The PDK used here is IHP SG13G2 with a modified .lib file: the timing, capacitance and power values were changed, while the .lef, .gds and wire RC files are unchanged. All results below are for the modified .lib, and differ from what the original PDK gives.

===== src/rtl/l1_clfill_pkg.sv =====
// l1_clfill_pkg
// Shared types and helpers for the L1 cacheline fill responder:
//   - default sizing localparams (streams, lines per stream, data width, reads in flight)
//   - tag_t: {sid, clid} carried from L2 read issue to L2 data return
//   - rr_pick_t / rr_next: round-robin search starting after the last grantee
package l1_clfill_pkg;

  localparam int NSTREAMS   = 4;
  localparam int NCL        = 16;
  localparam int CL_WIDTH   = 512;
  localparam int NOUT       = 4;
  localparam int SID_WIDTH  = $clog2(NSTREAMS);
  localparam int CLID_WIDTH = $clog2(NCL);
  localparam int TAG_WIDTH  = SID_WIDTH + CLID_WIDTH;

  typedef struct packed {
    logic [SID_WIDTH-1:0]  sid;
    logic [CLID_WIDTH-1:0] clid;
  } tag_t;

  typedef struct packed {
    logic                 hit;
    logic [SID_WIDTH-1:0] sid;
  } rr_pick_t;

  // Walks candidates from the farthest (last+NSTREAMS, i.e. last itself)
  // down to the nearest (last+1); later matches overwrite earlier ones,
  // so the survivor is the first eligible stream after 'last'.
  function automatic rr_pick_t rr_next(input logic [SID_WIDTH-1:0] last,
                                       input logic [NSTREAMS-1:0]  elig);
    rr_pick_t pick;
    int       idx;
    pick = '0;
    for (int k = NSTREAMS; k >= 1; k--) begin
      idx = (int'(last) + k) % NSTREAMS;
      if (elig[idx[SID_WIDTH-1:0]]) begin
        pick.hit = 1'b1;
        pick.sid = idx[SID_WIDTH-1:0];
      end
    end
    return pick;
  endfunction

endpackage


===== src/rtl/l1_clfill_tagq.sv =====
// l1_clfill_tagq
// Synchronous FIFO holding the tags of L2 reads that have been accepted
// but whose data has not yet come back. Push and pop may happen in the
// same cycle. Occupancy is exported so the arbiter can bound reads in flight.
// Ports:
//   clk, reset      clock, asynchronous active-low reset
//   push, push_data enqueue a tag
//   pop             dequeue the head (ignored when empty)
//   head_data       oldest tag
//   head_valid      FIFO not empty
//   count           number of stored tags
module l1_clfill_tagq
  import l1_clfill_pkg::*;
#(
  parameter int depth = NOUT,
  parameter int width = TAG_WIDTH,
  localparam int cnt_width = $clog2(depth + 1),
  localparam int ptr_width = (depth > 1) ? $clog2(depth) : 1
) (
  input  logic                 clk,
  input  logic                 reset,
  input  logic                 push,
  input  logic [width-1:0]     push_data,
  input  logic                 pop,
  output logic [width-1:0]     head_data,
  output logic                 head_valid,
  output logic [cnt_width-1:0] count
);

  logic [width-1:0]     mem_q [depth];
  logic [width-1:0]     mem_d [depth];
  logic [ptr_width-1:0] wr_ptr_q, wr_ptr_d;
  logic [ptr_width-1:0] rd_ptr_q, rd_ptr_d;
  logic [cnt_width-1:0] count_q, count_d;
  logic                 do_push, do_pop;

  // Pointers wrap at depth, which need not be a power of two.
  function automatic logic [ptr_width-1:0] ptr_inc(input logic [ptr_width-1:0] p);
    return (int'(p) == depth - 1) ? '0 : p + ptr_width'(1);
  endfunction

  assign head_valid = (count_q != '0);
  assign head_data  = mem_q[rd_ptr_q];
  assign count      = count_q;

  // A push into a full queue is only accepted when the head leaves in the same cycle.
  always_comb begin
    do_pop   = pop & head_valid;
    do_push  = push & ((count_q != cnt_width'(depth)) | do_pop);
    mem_d    = mem_q;
    wr_ptr_d = wr_ptr_q;
    rd_ptr_d = rd_ptr_q;
    if (do_push) begin
      mem_d[wr_ptr_q] = push_data;
      wr_ptr_d        = ptr_inc(wr_ptr_q);
    end
    if (do_pop) begin
      rd_ptr_d = ptr_inc(rd_ptr_q);
    end
    count_d = count_q + cnt_width'(do_push) - cnt_width'(do_pop);
  end

  always_ff @(posedge clk or negedge reset) begin
    if (!reset) begin
      for (int i = 0; i < depth; i++) mem_q[i] <= '0;
      wr_ptr_q <= '0;
      rd_ptr_q <= '0;
      count_q  <= '0;
    end else begin
      mem_q    <= mem_d;
      wr_ptr_q <= wr_ptr_d;
      rd_ptr_q <= rd_ptr_d;
      count_q  <= count_d;
    end
  end

endmodule


===== src/rtl/l1_clfill_rsp.sv =====
// l1_clfill_rsp
// Responder for the L1 cacheline request/response handshake. Grants one
// stream request per cycle (round-robin), issues a tagged L2 read for the
// stream's next fill line, and when L2 data returns (in issue order) writes
// it into the L1 line buffer and pulses that stream's response.
// Ports:
//   clk, reset                       clock, asynchronous active-low reset
//   i_set_v, i_set_clid              per-stream fill pointer load
//   i_clreq_v / i_clreq_r            per-stream line request / grant
//   o_rd_v/o_rd_r/o_rd_sid/o_rd_clid L2 read issue
//   i_rd_v/i_rd_r/i_rd_data          L2 read data return
//   o_wr_v/o_wr_sid/o_wr_clid/o_wr_data L1 line buffer write
//   o_clrsp_v / i_clrsp_r            per-stream line response
module l1_clfill_rsp
  import l1_clfill_pkg::*;
#(
  parameter int nstreams   = NSTREAMS,
  parameter int ncl        = NCL,
  parameter int cl_width   = CL_WIDTH,
  parameter int nout       = NOUT,
  parameter int sid_width  = $clog2(nstreams),
  parameter int clid_width = $clog2(ncl)
) (
  input  logic                           clk,
  input  logic                           reset,
  input  logic [nstreams-1:0]            i_set_v,
  input  logic [nstreams*clid_width-1:0] i_set_clid,
  input  logic [nstreams-1:0]            i_clreq_v,
  output logic [nstreams-1:0]            i_clreq_r,
  output logic                           o_rd_v,
  input  logic                           o_rd_r,
  output logic [sid_width-1:0]           o_rd_sid,
  output logic [clid_width-1:0]          o_rd_clid,
  input  logic                           i_rd_v,
  output logic                           i_rd_r,
  input  logic [cl_width-1:0]            i_rd_data,
  output logic                           o_wr_v,
  output logic [sid_width-1:0]           o_wr_sid,
  output logic [clid_width-1:0]          o_wr_clid,
  output logic [cl_width-1:0]            o_wr_data,
  output logic [nstreams-1:0]            o_clrsp_v,
  input  logic [nstreams-1:0]            i_clrsp_r
);

  localparam int cnt_width = $clog2(nout + 1);

  logic [clid_width-1:0] fptr_q [nstreams];
  logic [clid_width-1:0] fptr_d [nstreams];
  logic [sid_width-1:0]  last_q, last_d;
  logic                  iss_v_q, iss_v_d;
  logic [sid_width-1:0]  iss_sid_q, iss_sid_d;
  logic [clid_width-1:0] iss_clid_q, iss_clid_d;

  tag_t                  push_tag, head_tag;
  logic                  head_valid;
  logic [cnt_width-1:0]  tag_count;
  logic [cnt_width:0]    inflight;
  logic [nstreams-1:0]   elig;
  rr_pick_t              pick;
  logic                  can_grant, grant_v, issue_fire, rsp_fire;

  assign o_rd_v     = iss_v_q;
  assign o_rd_sid   = iss_sid_q;
  assign o_rd_clid  = iss_clid_q;
  assign issue_fire = iss_v_q & o_rd_r;
  assign push_tag   = '{sid: iss_sid_q, clid: iss_clid_q};

  l1_clfill_tagq #(
    .depth (nout),
    .width (TAG_WIDTH)
  ) u_tagq (
    .clk        (clk),
    .reset      (reset),
    .push       (issue_fire),
    .push_data  (push_tag),
    .pop        (rsp_fire),
    .head_data  (head_tag),
    .head_valid (head_valid),
    .count      (tag_count)
  );

  // Capacity uses registered occupancy only, so a pop this cycle frees a
  // slot for the next cycle. A grant may overlap the issue stage draining.
  // Gating with reset keeps the grant low while reset is held.
  always_comb begin
    inflight  = {1'b0, tag_count} + (cnt_width + 1)'(iss_v_q);
    elig      = i_clreq_v & ~i_set_v;
    pick      = rr_next(last_q, elig);
    can_grant = (inflight < (cnt_width + 1)'(nout)) & (~iss_v_q | o_rd_r);
    grant_v   = reset & can_grant & pick.hit;
    i_clreq_r = '0;
    if (grant_v) i_clreq_r[pick.sid] = 1'b1;
  end

  // Data return is steered purely by the head tag; the write and the
  // response pulse are combinational with the L2 data handshake.
  always_comb begin
    i_rd_r    = head_valid & i_clrsp_r[head_tag.sid];
    rsp_fire  = i_rd_v & i_rd_r;
    o_wr_v    = rsp_fire;
    o_wr_sid  = '0;
    o_wr_clid = '0;
    o_wr_data = '0;
    o_clrsp_v = '0;
    if (rsp_fire) begin
      o_wr_sid  = head_tag.sid;
      o_wr_clid = head_tag.clid;
      o_wr_data = i_rd_data;
      o_clrsp_v[head_tag.sid] = 1'b1;
    end
  end

  // Issue stage, fill pointers and round-robin history. A set never
  // collides with a grant on the same stream because set streams are
  // excluded from eligibility.
  always_comb begin
    fptr_d     = fptr_q;
    last_d     = last_q;
    iss_v_d    = iss_v_q;
    iss_sid_d  = iss_sid_q;
    iss_clid_d = iss_clid_q;
    if (issue_fire) iss_v_d = 1'b0;
    if (grant_v) begin
      iss_v_d             = 1'b1;
      iss_sid_d           = pick.sid;
      iss_clid_d          = fptr_q[pick.sid];
      fptr_d[pick.sid]    = fptr_q[pick.sid] + clid_width'(1);
      last_d              = pick.sid;
    end
    for (int s = 0; s < nstreams; s++) begin
      if (i_set_v[s]) fptr_d[s] = i_set_clid[s*clid_width +: clid_width];
    end
  end

  always_ff @(posedge clk or negedge reset) begin
    if (!reset) begin
      for (int s = 0; s < nstreams; s++) fptr_q[s] <= '0;
      last_q     <= sid_width'(nstreams - 1);
      iss_v_q    <= 1'b0;
      iss_sid_q  <= '0;
      iss_clid_q <= '0;
    end else begin
      fptr_q     <= fptr_d;
      last_q     <= last_d;
      iss_v_q    <= iss_v_d;
      iss_sid_q  <= iss_sid_d;
      iss_clid_q <= iss_clid_d;
    end
  end

  // L2 must never return data that has no outstanding tag.
  rd_without_tag: assert property (@(posedge clk) disable iff (!reset) i_rd_v |-> head_valid);

endmodule


===== config.mk =====
export PLATFORM = ihp-sg13g2
export DESIGN_NAME = l1_clfill_rsp
export DESIGN_NICKNAME = d
export VERILOG_FILES = /design/src/rtl/l1_clfill_pkg.sv /design/src/rtl/l1_clfill_tagq.sv /design/src/rtl/l1_clfill_rsp.sv
export SDC_FILE = /design/constraint.sdc
export NUM_CORES = 1
export LEC_CHECK = 0
export BUFFER_PORTS_ARGS = -buffer_cell sg13g2_buf_2
export CORE_AREA = 17 17 356 359
export CTS_CLUSTER_SIZE = 6
export DETAILED_ROUTE_END_ITERATION = 8
export DIE_AREA = 0 0 373 376
export GPL_TIMING_DRIVEN = 1
export LIB_FILES = /design/modified/sg13g2_stdcell_typ_1p20V_25C.lib
export PLACE_DENSITY = 0.39
export SLEW_MARGIN = 30
export SYNTH_ARGS = -nofsm -noshare
export SYNTH_HDL_FRONTEND = slang
export SYNTH_SLANG_ARGS = --single-unit
export TNS_END_PERCENT = 50

===== constraint.sdc =====
create_clock -name clk -period 2.2 [get_ports clk]
set_input_delay 0.22 -clock clk [delete_from_list [all_inputs] [get_ports clk]]
set_output_delay 0.22 -clock clk [all_outputs]
set_load 0.02 [all_outputs]

===== ihp-sg13g2_excerpts/config.mk =====
# Excerpt of ihp-sg13g2/config.mk
# A value set with ?= is a default, which the design's own settings replace.
export DONT_USE_CELLS += \
sg13g2_lgcp_1 \
sg13g2_sighold \
sg13g2_slgcp_1 \
sg13g2_dfrbp_2
export MIN_ROUTING_LAYER    ?= Metal2
export MAX_ROUTING_LAYER    ?= Metal5

===== ihp-sg13g2_excerpts/tech.lef =====
# Excerpt of ihp-sg13g2/lef/sg13g2_tech.lef
LAYER Metal2
  TYPE ROUTING ;
  DIRECTION VERTICAL ;
  PITCH 0.48 ;
  WIDTH 0.20 ;
END Metal2
LAYER Metal3
  TYPE ROUTING ;
  DIRECTION HORIZONTAL ;
  PITCH 0.42 ;
  WIDTH 0.20 ;
END Metal3
LAYER Metal4
  TYPE ROUTING ;
  DIRECTION VERTICAL ;
  PITCH 0.48 ;
  WIDTH 0.20 ;
END Metal4
LAYER Metal5
  TYPE ROUTING ;
  DIRECTION HORIZONTAL ;
  PITCH 0.42 ;
  WIDTH 0.20 ;
END Metal5
# Excerpt of ihp-sg13g2/lef/sg13g2_stdcell.lef
SITE CoreSite
  CLASS CORE ;
  SIZE 0.48 BY 3.78 ;
END CoreSite

===== ihp-sg13g2_excerpts/setRC.tcl =====
# Excerpt of ihp-sg13g2/setRC.tcl
# kohm/um and pF/um, for estimates until the routed wires are extracted.
set_layer_rc -layer Metal2 -resistance 2.53519E-03 -capacitance 1.69121E-04
set_layer_rc -layer Metal3 -resistance 1.54329E-03 -capacitance 1.82832E-04
set_layer_rc -layer Metal4 -resistance 6.31424E-04 -capacitance 1.66454E-04
set_layer_rc -layer Metal5 -resistance 6.84051E-04 -capacitance 8.57431E-05
set_wire_rc -signal -resistance 2.07259E-03 -capacitance 1.73072E-04
set_wire_rc -clock -resistance 2.48603E-03 -capacitance 1.44812E-04

===== ihp-sg13g2_excerpts/modified/cells.lib =====
/* modified .lib: these are not the original PDK's values */
/* Excerpt of the modified library that the flow read. Cells: for some kinds of gate, the type with
   the most instances after synthesis. Some cells of the worst setup path after layout are included.
   Some of that path's arcs have their delay table, with only the index points near the path's slews
   and loads. Where several tables fit an arc's edges, the slowest sets its delay; tables that set
   no delay on this path are left out. Further tables are examples, with their first few index
   points only. Other cells, attributes and tables are omitted. */
/* /design/modified/sg13g2_stdcell_typ_1p20V_25C.lib (modified) */
library (sg13g2_stdcell_typ_1p20V_25C) {
  delay_model : table_lookup;
  capacitive_load_unit (1,pf);
  leakage_power_unit : "1pW";
  time_unit : "1ns";
  voltage_unit : "1V";
  input_threshold_pct_fall : 50;
  input_threshold_pct_rise : 50;
  nom_voltage : 1.2;
  output_threshold_pct_fall : 50;
  output_threshold_pct_rise : 50;
  slew_lower_threshold_pct_fall : 20;
  slew_lower_threshold_pct_rise : 20;
  slew_upper_threshold_pct_fall : 80;
  slew_upper_threshold_pct_rise : 80;
  power_lut_template (POWER_7x7ds1) {
    variable_1 : input_transition_time;
    variable_2 : total_output_net_capacitance;
  }
  lu_table_template (TIMING_DELAY_7x7ds1) {
    variable_1 : input_net_transition;
    variable_2 : total_output_net_capacitance;
  }
  power_lut_template (passive_POWER_7x1ds1) {
    variable_1 : input_transition_time;
  }
  cell (sg13g2_a22oi_1) {
    area : 10.8486;
    cell_leakage_power : 99.9828;
    pin (Y) {
      direction : "output";
      function : "!((A1*A2)+(B1*B2))";
      max_capacitance : 0.3;
      timing () {
        related_pin : "A1";
        timing_sense : negative_unate;
        timing_type : combinational;
        cell_rise (TIMING_DELAY_7x7ds1) {
          index_1 ("0.0186, 0.0966, 0.174");
          index_2 ("0.001, 0.0234, 0.039");
          values ( \
            "0.0497493, 0.170706, 0.253682", \
            "0.0754658, 0.201348, 0.284666", \
            "0.0907585, 0.226853, 0.310917" \
          );
        }
      }
    }
    pin (A1) {
      direction : "input";
      capacitance : 0.0036933;
      rise_capacitance : 0.00366588;
      fall_capacitance : 0.00372071;
    }
    pin (A2) {
      direction : "input";
      capacitance : 0.00368387;
      rise_capacitance : 0.003745;
      fall_capacitance : 0.00362275;
    }
    pin (B1) {
      direction : "input";
      capacitance : 0.00361507;
      rise_capacitance : 0.00377831;
      fall_capacitance : 0.00345183;
    }
    pin (B2) {
      direction : "input";
      capacitance : 0.00358831;
      rise_capacitance : 0.00366376;
      fall_capacitance : 0.00351288;
    }
  }
  cell (sg13g2_and2_1) {
    area : 9.072;
    cell_leakage_power : 68.805;
    pin (X) {
      direction : "output";
      function : "(A*B)";
      max_capacitance : 0.3;
      timing () {
        related_pin : "B";
        timing_sense : positive_unate;
        timing_type : combinational;
        cell_rise (TIMING_DELAY_7x7ds1) {
          index_1 ("0.0186, 0.0966, 0.174");
          index_2 ("0.001, 0.0234");
          values ( \
            "0.0864546, 0.170443", \
            "0.124174, 0.209125", \
            "0.149889, 0.236302" \
          );
        }
      }
      internal_power () {
        related_pin : "B";
        rise_power (POWER_7x7ds1) {
          index_1 ("0.0186, 0.0966, 0.174");
          index_2 ("0.001, 0.0234, 0.039");
          values ( \
            "0.0116016, 0.0121991, 0.0122026", \
            "0.0112355, 0.0117704, 0.0119135", \
            "0.0111689, 0.0116148, 0.0116664" \
          );
        }
      }
    }
    pin (A) {
      direction : "input";
      capacitance : 0.00277139;
      rise_capacitance : 0.00277336;
      fall_capacitance : 0.00276941;
    }
    pin (B) {
      direction : "input";
      capacitance : 0.00276437;
      rise_capacitance : 0.00282256;
      fall_capacitance : 0.00270619;
    }
  }
  cell (sg13g2_buf_16) {
    area : 45.36;
    pin (X) {
      direction : "output";
      function : "A";
      max_capacitance : 4.8;
      timing () {
        related_pin : "A";
        timing_sense : positive_unate;
        timing_type : combinational;
        cell_rise (TIMING_DELAY_7x7ds1) {
          index_1 ("0.0186, 0.0966");
          index_2 ("0.001, 0.3744");
          values ( \
            "0.0598875, 0.139038", \
            "0.100163, 0.18059" \
          );
        }
      }
    }
    pin (A) {
      direction : "input";
      capacitance : 0.0184139;
      rise_capacitance : 0.0187227;
      fall_capacitance : 0.0181051;
    }
  }
  cell (sg13g2_buf_8) {
    area : 23.5872;
    cell_leakage_power : 380.98;
    pin (X) {
      direction : "output";
      function : "A";
      max_capacitance : 2.4;
      internal_power () {
        related_pin : "A";
        rise_power (POWER_7x7ds1) {
          index_1 ("0.0186, 0.0966");
          index_2 ("0.001, 0.1872, 0.312");
          values ( \
            "0.0538828, 0.0600453, 0.060357", \
            "0.0528213, 0.0570856, 0.05856" \
          );
        }
      }
    }
    pin (A) {
      direction : "input";
      capacitance : 0.00925104;
      rise_capacitance : 0.00940556;
      fall_capacitance : 0.00909654;
    }
  }
  cell (sg13g2_dfrbpq_1) {
    area : 48.9888;
    cell_leakage_power : 428.833;
    pin (Q) {
      direction : "output";
      function : "IQ";
      max_capacitance : 0.3;
    }
    pin (CLK) {
      direction : "input";
      capacitance : 0.00307434;
      rise_capacitance : 0.00329598;
      fall_capacitance : 0.00281577;
      internal_power () {
        rise_power (passive_POWER_7x1ds1) {
          index_1 ("0.0186, 0.0966, 0.174");
          values ( \
            "0.0162388, 0.0156709, 0.0157097" \
          );
        }
      }
    }
    pin (D) {
      direction : "input";
      capacitance : 0.00157578;
      rise_capacitance : 0.00156458;
      fall_capacitance : 0.00158699;
    }
    pin (RESET_B) {
      direction : "input";
      capacitance : 0.00564619;
      rise_capacitance : 0.00565721;
      fall_capacitance : 0.005637;
    }
    ff (IQ,IQN) {
      clear : "RESET_B'";
      clocked_on : "CLK";
      next_state : "D";
    }
  }
  cell (sg13g2_dfrbpq_2) {
    area : 50.8032;
    pin (Q) {
      direction : "output";
      function : "IQ";
      max_capacitance : 0.6;
      timing () {
        related_pin : "CLK";
        timing_sense : non_unate;
        timing_type : rising_edge;
        cell_rise (TIMING_DELAY_7x7ds1) {
          index_1 ("0.0186, 0.0966, 0.174");
          index_2 ("0.001, 0.0468");
          values ( \
            "0.239495, 0.34212", \
            "0.29319, 0.395803", \
            "0.329922, 0.432512" \
          );
        }
      }
    }
    pin (CLK) {
      direction : "input";
      capacitance : 0.00308476;
      rise_capacitance : 0.00330677;
      fall_capacitance : 0.00282574;
    }
    pin (D) {
      direction : "input";
      capacitance : 0.00157984;
      rise_capacitance : 0.0015688;
      fall_capacitance : 0.0015909;
    }
    pin (RESET_B) {
      direction : "input";
      capacitance : 0.0056951;
      rise_capacitance : 0.0057066;
      fall_capacitance : 0.00568552;
    }
    ff (IQ,IQN) {
      clear : "RESET_B'";
      clocked_on : "CLK";
      next_state : "D";
    }
  }
  cell (sg13g2_inv_1) {
    area : 5.4432;
    cell_leakage_power : 35.9118;
    pin (Y) {
      direction : "output";
      function : "!(A)";
      max_capacitance : 0.3;
    }
    pin (A) {
      direction : "input";
      capacitance : 0.00355564;
      rise_capacitance : 0.00361981;
      fall_capacitance : 0.00349148;
    }
  }
  cell (sg13g2_inv_4) {
    area : 10.8864;
    pin (Y) {
      direction : "output";
      function : "!(A)";
      max_capacitance : 1.2;
      timing () {
        related_pin : "A";
        timing_sense : negative_unate;
        timing_type : combinational;
        cell_rise (TIMING_DELAY_7x7ds1) {
          index_1 ("0.0186, 0.0966, 0.174");
          index_2 ("0.001, 0.0936, 0.156");
          values ( \
            "0.0130338, 0.0658395, 0.0996965", \
            "0.0242315, 0.0989227, 0.13409", \
            "0.0296173, 0.125065, 0.164459" \
          );
        }
      }
    }
    pin (A) {
      direction : "input";
      capacitance : 0.0139142;
      rise_capacitance : 0.0141637;
      fall_capacitance : 0.0136646;
    }
  }
  cell (sg13g2_mux2_2) {
    area : 19.9584;
    cell_leakage_power : 129.903;
    pin (X) {
      direction : "output";
      function : "(!S*A0)+(S*A1)";
      max_capacitance : 0.6;
      timing () {
        related_pin : "S";
        timing_sense : negative_unate;
        timing_type : combinational;
        when : "(A0 * !A1)";
        cell_rise (TIMING_DELAY_7x7ds1) {
          index_1 ("0.0966, 0.174");
          index_2 ("0.001, 0.0468");
          values ( \
            "0.175527, 0.260278", \
            "0.198342, 0.282988" \
          );
        }
      }
    }
    pin (A0) {
      direction : "input";
      capacitance : 0.00296613;
      rise_capacitance : 0.00300836;
      fall_capacitance : 0.00292388;
    }
    pin (A1) {
      direction : "input";
      capacitance : 0.00307654;
      rise_capacitance : 0.00311892;
      fall_capacitance : 0.00303416;
    }
    pin (S) {
      direction : "input";
      capacitance : 0.00539513;
      rise_capacitance : 0.0054448;
      fall_capacitance : 0.00534545;
    }
  }
  cell (sg13g2_nand2_1) {
    area : 7.2576;
    cell_leakage_power : 33.3107;
    pin (Y) {
      direction : "output";
      function : "!(A*B)";
      max_capacitance : 0.3;
    }
    pin (A) {
      direction : "input";
      capacitance : 0.00320338;
      rise_capacitance : 0.00324968;
      fall_capacitance : 0.00315708;
    }
    pin (B) {
      direction : "input";
      capacitance : 0.00330571;
      rise_capacitance : 0.00343659;
      fall_capacitance : 0.00317482;
    }
  }
  cell (sg13g2_nand2b_2) {
    area : 14.5152;
    pin (Y) {
      direction : "output";
      function : "!(!A_N*B)";
      max_capacitance : 0.6;
      timing () {
        related_pin : "B";
        timing_sense : negative_unate;
        timing_type : combinational;
        cell_fall (TIMING_DELAY_7x7ds1) {
          index_1 ("0.0186, 0.0966");
          index_2 ("0.001, 0.0468");
          values ( \
            "0.0332708, 0.156206", \
            "0.0587436, 0.206155" \
          );
        }
      }
    }
    pin (A_N) {
      direction : "input";
      capacitance : 0.00244164;
      rise_capacitance : 0.00247762;
      fall_capacitance : 0.00240568;
    }
    pin (B) {
      direction : "input";
      capacitance : 0.00623338;
      rise_capacitance : 0.0063363;
      fall_capacitance : 0.00613046;
    }
  }
  cell (sg13g2_nor2b_1) {
    area : 9.072;
    cell_leakage_power : 87.2729;
    pin (Y) {
      direction : "output";
      function : "!(A+!B_N)";
      max_capacitance : 0.3;
      timing () {
        related_pin : "A";
        timing_sense : negative_unate;
        timing_type : combinational;
        cell_rise (TIMING_DELAY_7x7ds1) {
          index_1 ("0.0186, 0.0966");
          index_2 ("0.001, 0.0234");
          values ( \
            "0.0370881, 0.176492", \
            "0.0611668, 0.213528" \
          );
        }
      }
    }
    pin (A) {
      direction : "input";
      capacitance : 0.00304042;
      rise_capacitance : 0.00311728;
      fall_capacitance : 0.00296356;
    }
    pin (B_N) {
      direction : "input";
      capacitance : 0.00235657;
      rise_capacitance : 0.00238798;
      fall_capacitance : 0.00232517;
    }
  }
  cell (sg13g2_o21ai_1) {
    area : 9.072;
    cell_leakage_power : 102.578;
    pin (Y) {
      direction : "output";
      function : "!((A1+A2)*B1)";
      max_capacitance : 0.3;
      timing () {
        related_pin : "A1";
        timing_sense : negative_unate;
        timing_type : combinational;
        cell_rise (TIMING_DELAY_7x7ds1) {
          index_1 ("0.0186, 0.0966, 0.174");
          index_2 ("0.001, 0.0234, 0.039");
          values ( \
            "0.0661731, 0.221391, 0.327674", \
            "0.0943948, 0.253472, 0.360035", \
            "0.112745, 0.280927, 0.387881" \
          );
        }
      }
    }
    pin (A1) {
      direction : "input";
      capacitance : 0.00441673;
      rise_capacitance : 0.00453808;
      fall_capacitance : 0.00429539;
    }
    pin (A2) {
      direction : "input";
      capacitance : 0.00437619;
      rise_capacitance : 0.00462108;
      fall_capacitance : 0.00413129;
    }
    pin (B1) {
      direction : "input";
      capacitance : 0.00420462;
      rise_capacitance : 0.0043225;
      fall_capacitance : 0.00408673;
    }
  }
  cell (sg13g2_or3_1) {
    area : 12.7008;
    cell_leakage_power : 78.0307;
    pin (X) {
      direction : "output";
      function : "(A+B+C)";
      max_capacitance : 0.3;
      timing () {
        related_pin : "A";
        timing_sense : positive_unate;
        timing_type : combinational;
        cell_rise (TIMING_DELAY_7x7ds1) {
          index_1 ("0.0186, 0.0966, 0.174");
          index_2 ("0.001, 0.0234");
          values ( \
            "0.0587463, 0.120299", \
            "0.0959522, 0.157864", \
            "0.121247, 0.184153" \
          );
        }
      }
    }
    pin (A) {
      direction : "input";
      capacitance : 0.00332061;
      rise_capacitance : 0.00333416;
      fall_capacitance : 0.00330708;
    }
    pin (B) {
      direction : "input";
      capacitance : 0.00323537;
      rise_capacitance : 0.00328241;
      fall_capacitance : 0.00318833;
    }
    pin (C) {
      direction : "input";
      capacitance : 0.00307594;
      rise_capacitance : 0.00319922;
      fall_capacitance : 0.00295268;
    }
  }
  cell (sg13g2_xnor2_1) {
    area : 14.5152;
    cell_leakage_power : 144.128;
    pin (Y) {
      direction : "output";
      function : "!(A^B)";
      max_capacitance : 0.3;
      timing () {
        related_pin : "A";
        timing_sense : non_unate;
        timing_type : combinational;
        cell_rise (TIMING_DELAY_7x7ds1) {
          index_1 ("0.0186, 0.0966");
          index_2 ("0.001, 0.0234, 0.039");
          values ( \
            "0.0549401, 0.188279, 0.27911", \
            "0.0827572, 0.220769, 0.311968" \
          );
        }
      }
    }
    pin (A) {
      direction : "input";
      capacitance : 0.00567801;
      rise_capacitance : 0.00571153;
      fall_capacitance : 0.00564449;
    }
    pin (B) {
      direction : "input";
      capacitance : 0.00513919;
      rise_capacitance : 0.00516071;
      fall_capacitance : 0.00511768;
    }
  }
}

The following results are with the modified .lib, not the original.
# After elaboration in Yosys (flattened, before gate mapping)
# Cells that the tools add are included.
# classes
n_eq_ne	3
addsub	10
muxes	44
bitwise_logic	16
n_lt_le_gt_ge	14
reduce_logical	10
# op_table
cell	count
512-bit 2-to-1 mux	1
4-bit 2-to-1 mux	10
24-bit bitwise mux	1
2-bit by 3-bit less-than comparator with 1-bit output, second input constant	6
6-bit 2-to-1 mux	3
16-bit bitwise mux	1
16-bit 2-to-1 mux	1
6-bit binary-select mux with 2-bit select	1
6-bit demux with 2-bit select	1
3-bit 2-to-1 mux	4
1-bit binary-select mux with 2-bit select	5
2-bit nonzero test	5
3-bit >= comparator, second input constant	3
1-bit 2-to-1 mux	9
2-bit inverter with 3-bit output	3
2-bit by 1-bit adder with 2-bit output, second input constant	4
1-bit AND	8
4-bit binary-select mux with 2-bit select	1
4-bit demux with 2-bit select	1
3-bit by 1-bit less-than comparator with 1-bit output, second input constant	2
2-bit 2-to-1 mux	3
2-bit adder, second input constant	2
3-bit by 1-bit adder with 4-bit output	1
4-bit by 1-bit adder with 4-bit output, second input constant	1
other kinds (13)	20
# totals
elab_cells	112
inputBits	544
reg_bits	56
out_inout_bits	535

# Longest topological paths before layout
# logic_depth
ltp_word	16
mapped_depth	11
ltp_nobuf	8

# Hierarchy
# Synthesis repeated with hierarchy kept, for this count alone.
# unflattened
cells_unflattened	869
area_unflattened_um2	10788.1
# modules_own_cells
mod	cells_each	n_inst	seq_area_each_um2	area_per_inst_um2
l1_clfill_rsp	764	1	1224.7	8126.4
l1_clfill_tagq	105	1	1518.7	2661.7

# Least setup slack after synthesis
# Ideal clock, no wire load.
# synth_timing
path_kind	flip-flop to output port
startpoint	register u_tagq.rd_ptr_q[0]
endpoint	output o_clrsp_v[1]
n_path_buf	2
required_time_ps	1980
stages_incl_launch_ff	10
arrival_time_ps	1700
setup_slack_ps	280
path_cell_list	dfrbpq_1 > buf_16 > mux4_1 > mux2_2 > mux2_2 > nand2b_2 > inv_2 > buf_8 > and2_1 > nor2b_1
# synth_between
elab_chain_len	9
word_cells_on_any_way	14
classes_between	order compare (2); mux (8); bitwise (3); reduce/logical (1)
# synth_rtl
item	line	source
start: declaration	l1_clfill_tagq.sv:33	logic [ptr_width-1:0] rd_ptr_q, rd_ptr_d;
start signal: assignment	l1_clfill_tagq.sv:72	rd_ptr_q <= rd_ptr_d;
2-bit inverter with 3-bit output (not written as such) (*)	l1_clfill_tagq.sv:43	assign head_data = mem_q[rd_ptr_q];
6-bit binary-select mux with 2-bit select (*)	l1_clfill_tagq.sv:43	
6-bit 2-to-1 mux (not written as such) (*) (2 in a row)	l1_clfill_tagq.sv:43	
2-bit by 3-bit less-than comparator with 1-bit output (not written as such), or another cell as far along	l1_clfill_rsp.sv:109	o_clrsp_v[head_tag.sid] = 1'b1;
1-bit logical AND (not written as such) / 1-bit 2-to-1 mux (equally long branches)	l1_clfill_rsp.sv:109, l1_clfill_rsp.sv:98	
1-bit 2-to-1 mux (not written as such) / 1-bit AND (equally long branches)	l1_clfill_rsp.sv:109, l1_clfill_rsp.sv:98	
1-bit demux with 2-bit select / 1-bit AND (equally long branches)	l1_clfill_rsp.sv:109, l1_clfill_rsp.sv:99	
4-bit 2-to-1 mux (*)	l1_clfill_rsp.sv:105	if (rsp_fire) begin
end: declaration	l1_clfill_rsp.sv:41	output logic [nstreams-1:0] o_clrsp_v,
# Every way passes the cells marked *; elsewhere a longest branch is shown, timed or not. The select of a mux whose other input is x is not followed.

# Final worst setup path
# layout_timing
startpoint	register u_tagq.rd_ptr_q[0]
endpoint	output o_wr_data[50]
# layout_between
elab_chain_len	9
# layout_rtl
item	line	source
2-bit inverter with 3-bit output (not written as such)	l1_clfill_tagq.sv:43	
6-bit binary-select mux with 2-bit select	l1_clfill_tagq.sv:43	
6-bit 2-to-1 mux (not written as such) (2 in a row)	l1_clfill_tagq.sv:43	
1-bit binary-select mux with 2-bit select	l1_clfill_rsp.sv:98	i_rd_r = head_valid & i_clrsp_r[head_tag.sid];
1-bit 2-to-1 mux (not written as such)	l1_clfill_rsp.sv:98	
1-bit AND	l1_clfill_rsp.sv:98	
1-bit AND	l1_clfill_rsp.sv:99	rsp_fire = i_rd_v & i_rd_r;
512-bit 2-to-1 mux	l1_clfill_rsp.sv:105	
end: declaration	l1_clfill_rsp.sv:40	output logic [cl_width-1:0] o_wr_data,
# Every way passes these cells. The select of a mux whose other input is x is not followed.

# Use of the excerpt's cells after synthesis
# synth_cell_usage
lib_cell	count	total_area_um2
and2_1	520	4717.4
dfrbpq_1	56	2743.4
buf_8	46	1085.0
mux2_2	21	419.1
o21ai_1	21	190.5
nor2b_1	20	181.4
a22oi_1	16	173.6
nand2_1	16	116.1
inv_1	10	54.4
xnor2_1	9	130.6
buf_16	2	90.7
nand2b_2	1	14.5
or3_1	1	12.7
types not in the excerpt (20)	124	1602.1
all cells	863	11531.7

# Worst setup path after layout, arc by arc
# With extracted wires. A load is pins plus wire; the timer also models wire resistance, so a delay can differ from the table's value at that load.
# layout_launch
path_kind	flip-flop to output port
launch_clk_at_ns	0.1807
# layout_arcs
lib_cell	arc	edge_in_out	wire_delay_in_ns	in_slew_ns	fanout	output_load_pF	cell_delay_ns
dfrbpq_2	CLK->Q	rise->rise	0.0000	0.0254	2	0.0228	0.2931
mux4_1	S0->X	rise->fall	0.0001	0.0832	3	0.0207	0.3253
mux2_2	S->X	fall->rise	0.0004	0.1051	2	0.0132	0.2005
mux2_2	A1->X	rise->rise	0.0002	0.0505	2	0.0106	0.1272
nand2b_2	B->Y	rise->fall	0.0001	0.0467	2	0.0181	0.0915
inv_4	A->Y	fall->rise	0.0001	0.0821	3	0.0452	0.0555
buf_16	A->X	rise->rise	0.0006	0.0489	8	0.1368	0.1021
buf_1	A->X	rise->rise	0.0019	0.0505	7	0.0247	0.1420
buf_2	A->X	rise->rise	0.0001	0.1142	6	0.0225	0.1418
and2_1	B->X	rise->rise	0.0002	0.0620	1	0.0078	0.1331
buf_2	A->X	rise->rise	0.0001	0.0539	1	0.0337	0.1315
# layout_capture
arrival_time_ns	1.9292
required_time_ns	1.9800
setup_slack_ns	0.0508

The following results are with the modified .lib, not the original.
==> impl_metrics.py <==
metrics = {
    "logic_synthesis": {
        "yosysWarnings": 1,
        "synth.avg_cell_area_um2": 13.4,
        "ys.flop_type": "dfrbpq_1",
        "syn_nets": 1407,
        "synth_seq_area_share_pct": 23.8,
        "synthCells": 863,
        "yosysUniqueCellTypes": 33,
        "synth_area_um2": 11500,
        "ys_seq_elements": 56,
    },
    "sta": {
        "drv_fanout": 0,
        "finalCritPeriodShare_pct": 97.7,
        "slew_headroom_pct": 85.0,
        "grt_setup_unrepaired": "true",
        "slew_viol_final": 0,
        "hold_violations": 0,
        "tightest_slew_ns": 0.377,
        "fin_ws_ns": 0.0509,
        "fin_crit_ns": 2.15,
        "timing.fmax_ghz": 0.465,
        "skew_ns": 0.00465,
        "setup_violations": 0,
    },
    "clock_tree": {
        "postCtsHoldBufs": 0,
        "cts.sinks": 56,
        "clkTransAtPathRegs_ns": 0.03,
        "htree_levels": 3,
        "cts_root_buf": "buf_16",
        "cts_buffers": 9,
        "tritoncts": "built",
        "clkLatencyLatePin_ns": 0.18,
        "cts_buffer_depth": 2,
    },
    "final_layout": {
        "n_fill_cell": 8405,
        "final_cell_count_no_fill": 2016,
        "drive_above_1_share_pct": 62.6,
        "final_util_pct": 20.5,
        "nets": 2562,
        "final_cell_mix": "buf_2, and2_1, buf_8",
        "n_antenna_cell": 0,
        "final_common_cell": "buf_2",
        "area_growth_pct": 102,
    },
    "critical_path": {
        "crit_path_max_incr_delay_ns": 0.33,
        "crit_chain": "mux4_1, mux2_2, mux2_2, nand2b_2, inv_4, buf_16, buf_1, buf_2, and2_1, buf_2",
        "endpoint_kind": "output port",
        "arrival_ns": 1.93,
        "path_class": "reg2out",
        "start_kind": "flop",
        "crit_buf_inv": 5,
        "critPathTopFamily": "multiplexers",
        "crit_fanout": 8,
        "required_ns": 1.98,
        "cp_slowest_cell": "mux4_1",
    },
    "power_and_ir_drop": {
        "p_leak_nw": 2780,
        "p_per_area_nw_per_um2": 666,
        "power_w": 0.0155,
        "ir_drop_mv": 10.5,
    },
    "die": {
        "die_x_um": 373,
        "std_cell_rows": 89,
        "core_um2": 114000,
        "die-height_um": 376,
        "num_tap_cells": 0,
        "start_util_pct": 10.1,
        "dieArea_um2": 140000,
        "io_pins": 1079,
    },
    "drt": {
        "metal4_length_mm": 2.56,
        "vias": 11000,
        "wl_metal2_mm": 61.2,
        "drc": 0,
        "highest_layer": "Metal5",
        "wirelength_mm": 127,
        "first_iter_violations": 797,
        "wl_per_cell_um": 62.9,
        "first_pass_iters": 4,
        "wl_metal3_mm": 61.8,
        "vias_per_cell": 5.44,
        "final_antenna_net_count": 0,
    },
    "place": {
        "gp_congestion": 0.663,
        "placedCellCount": 2002,
        "dp_slack_ns": -0.194,
        "io_buffers": 1078,
        "dp_hpwl_mm": 120,
    },
    "global_routing": {
        "grt_first_pass_wirelength_mm": 152,
        "grt_max_degree": 9,
        "antenna_found_initial": 14,
        "track_usage_pct": 11.0,
        "grt_pass1_vias": 11500,
        "gr-total-overflow": 0,
    },
    "status": {
        "status": "complete, no violations",
    },
    "run": {
        "maxCapViolCount": 0,
    },
    "worst_hold_path": {
        "hp-class": "in2reg",
    },
}
layout make-up:
class	count	area (µm²)	share of cell area [%]
Inverter	12	72.6	0.311
Clock buffer	9	408	1.75
Timing Repair Buffer	1222	12700	54.6
Sequential cell	56	2750	11.8
Multi-Input combinational cell	717	7350	31.5
worst reg2reg max path, stage by stage, from the launching register on:
cell and delay [ns]:
dfrbpq_2 0.29, mux4_1 0.33, mux2_2 0.20, buf_1 0.08, buf_1 0.08, nand3_1 0.12
a21o_1 0.22, nor3_2 0.22, buf_8 0.16, mux2_2 0.19
state kept, by name, indices dropped and copies added, names as in the netlist:
register and count:
fptr_q 16, last_q 2, o_rd_clid 4, o_rd_sid 2, o_rd_v 1, u_tagq.count 3, u_tagq.mem_q 24, u_tagq.rd_ptr_q 2
u_tagq.wr_ptr_q 2
worst paths after layout:
check / from / to / slack [ns] / depth (start not counted)
max: u_tagq.rd_ptr_q[0] / o_wr_data[50] / 0.05 / 10
min reg2reg: u_tagq.mem_q[13] / u_tagq.mem_q[13] / 0.42 / 1
min: i_set_clid[9] / fptr_q[5] / 0.28 / 3
max reg2reg: u_tagq.rd_ptr_q[0] / u_tagq.mem_q[9] / 0.14 / 9
max in group asynchronous: reset / fptr_q[12] / 1.24 / 3
min in group asynchronous: reset / fptr_q[10] / 0.35 / 1
stage by stage:
step                cell area [µm²]  TNS [ns]  hold WS [ns]
finish                        23300         0         0.277
global route                  23300     -2.79         0.268
CTS                           21800   -0.0298         0.260
detailed placement            21100     -4.22         0.419
global placement              21100         0         0.417
floorplan                     11500         0         0.359
synthesized netlist by cell type (all sizes together) (2+ instances only):
library cell | number | area share, %
nor3 | 7 | 0.74
buf | 78 | 13
nand3 | 9 | 0.71
a22oi | 16 | 1.5
a21oi | 10 | 0.79
inv | 12 | 0.60
nand2 | 17 | 1.1
xor2 | 6 | 0.76
nand2b | 9 | 0.76
mux4 | 8 | 2.6
xnor2 | 9 | 1.1
mux2 | 40 | 6.6
nand4 | 2 | 0.19
nor2 | 15 | 0.94
a221oi | 2 | 0.25
nor2b | 22 | 1.8
dfrbpq | 56 | 24
o21ai | 21 | 1.7
and2 | 520 | 41
power by group:
part,switching (W),total [W],internal (W)
clock,0.000304,0.00117,0.000868
combinational,0.00497,0.0113,0.00634
sequential,0.000242,0.00303,0.00279
total,0.00552,0.0155,0.0100
cell families (layout without fill, tap and decap cells):
group                     after synthesis  count (layout)  synth area share, %
DFF                                    56              56                 23.8
xor gates and xnor gates               15              15                 1.89
AOI/OAI and AO/OA                      50              50                 4.31
buffers and inverters                  90            1243                 13.3
and+or+nand+nor                       604             604                 47.4
muxes                                  48              48                 9.27
metal layers:
metal   global-route usage, %  vias up
Metal1                      -     5059
Metal2                   24.2     5607
Metal3                   19.4      262
Metal4                  0.336       48
Metal5                  0.380        -
what timing repair did:
action / in CTS / in global routing
pin swaps: 5 / 39
resized for setup: 56 / 224
cloned: 0 / 0
setup buffers: 3 / 3
setup endpoints to repair: 428 / 431
Power figures use the tool's default switching activity.
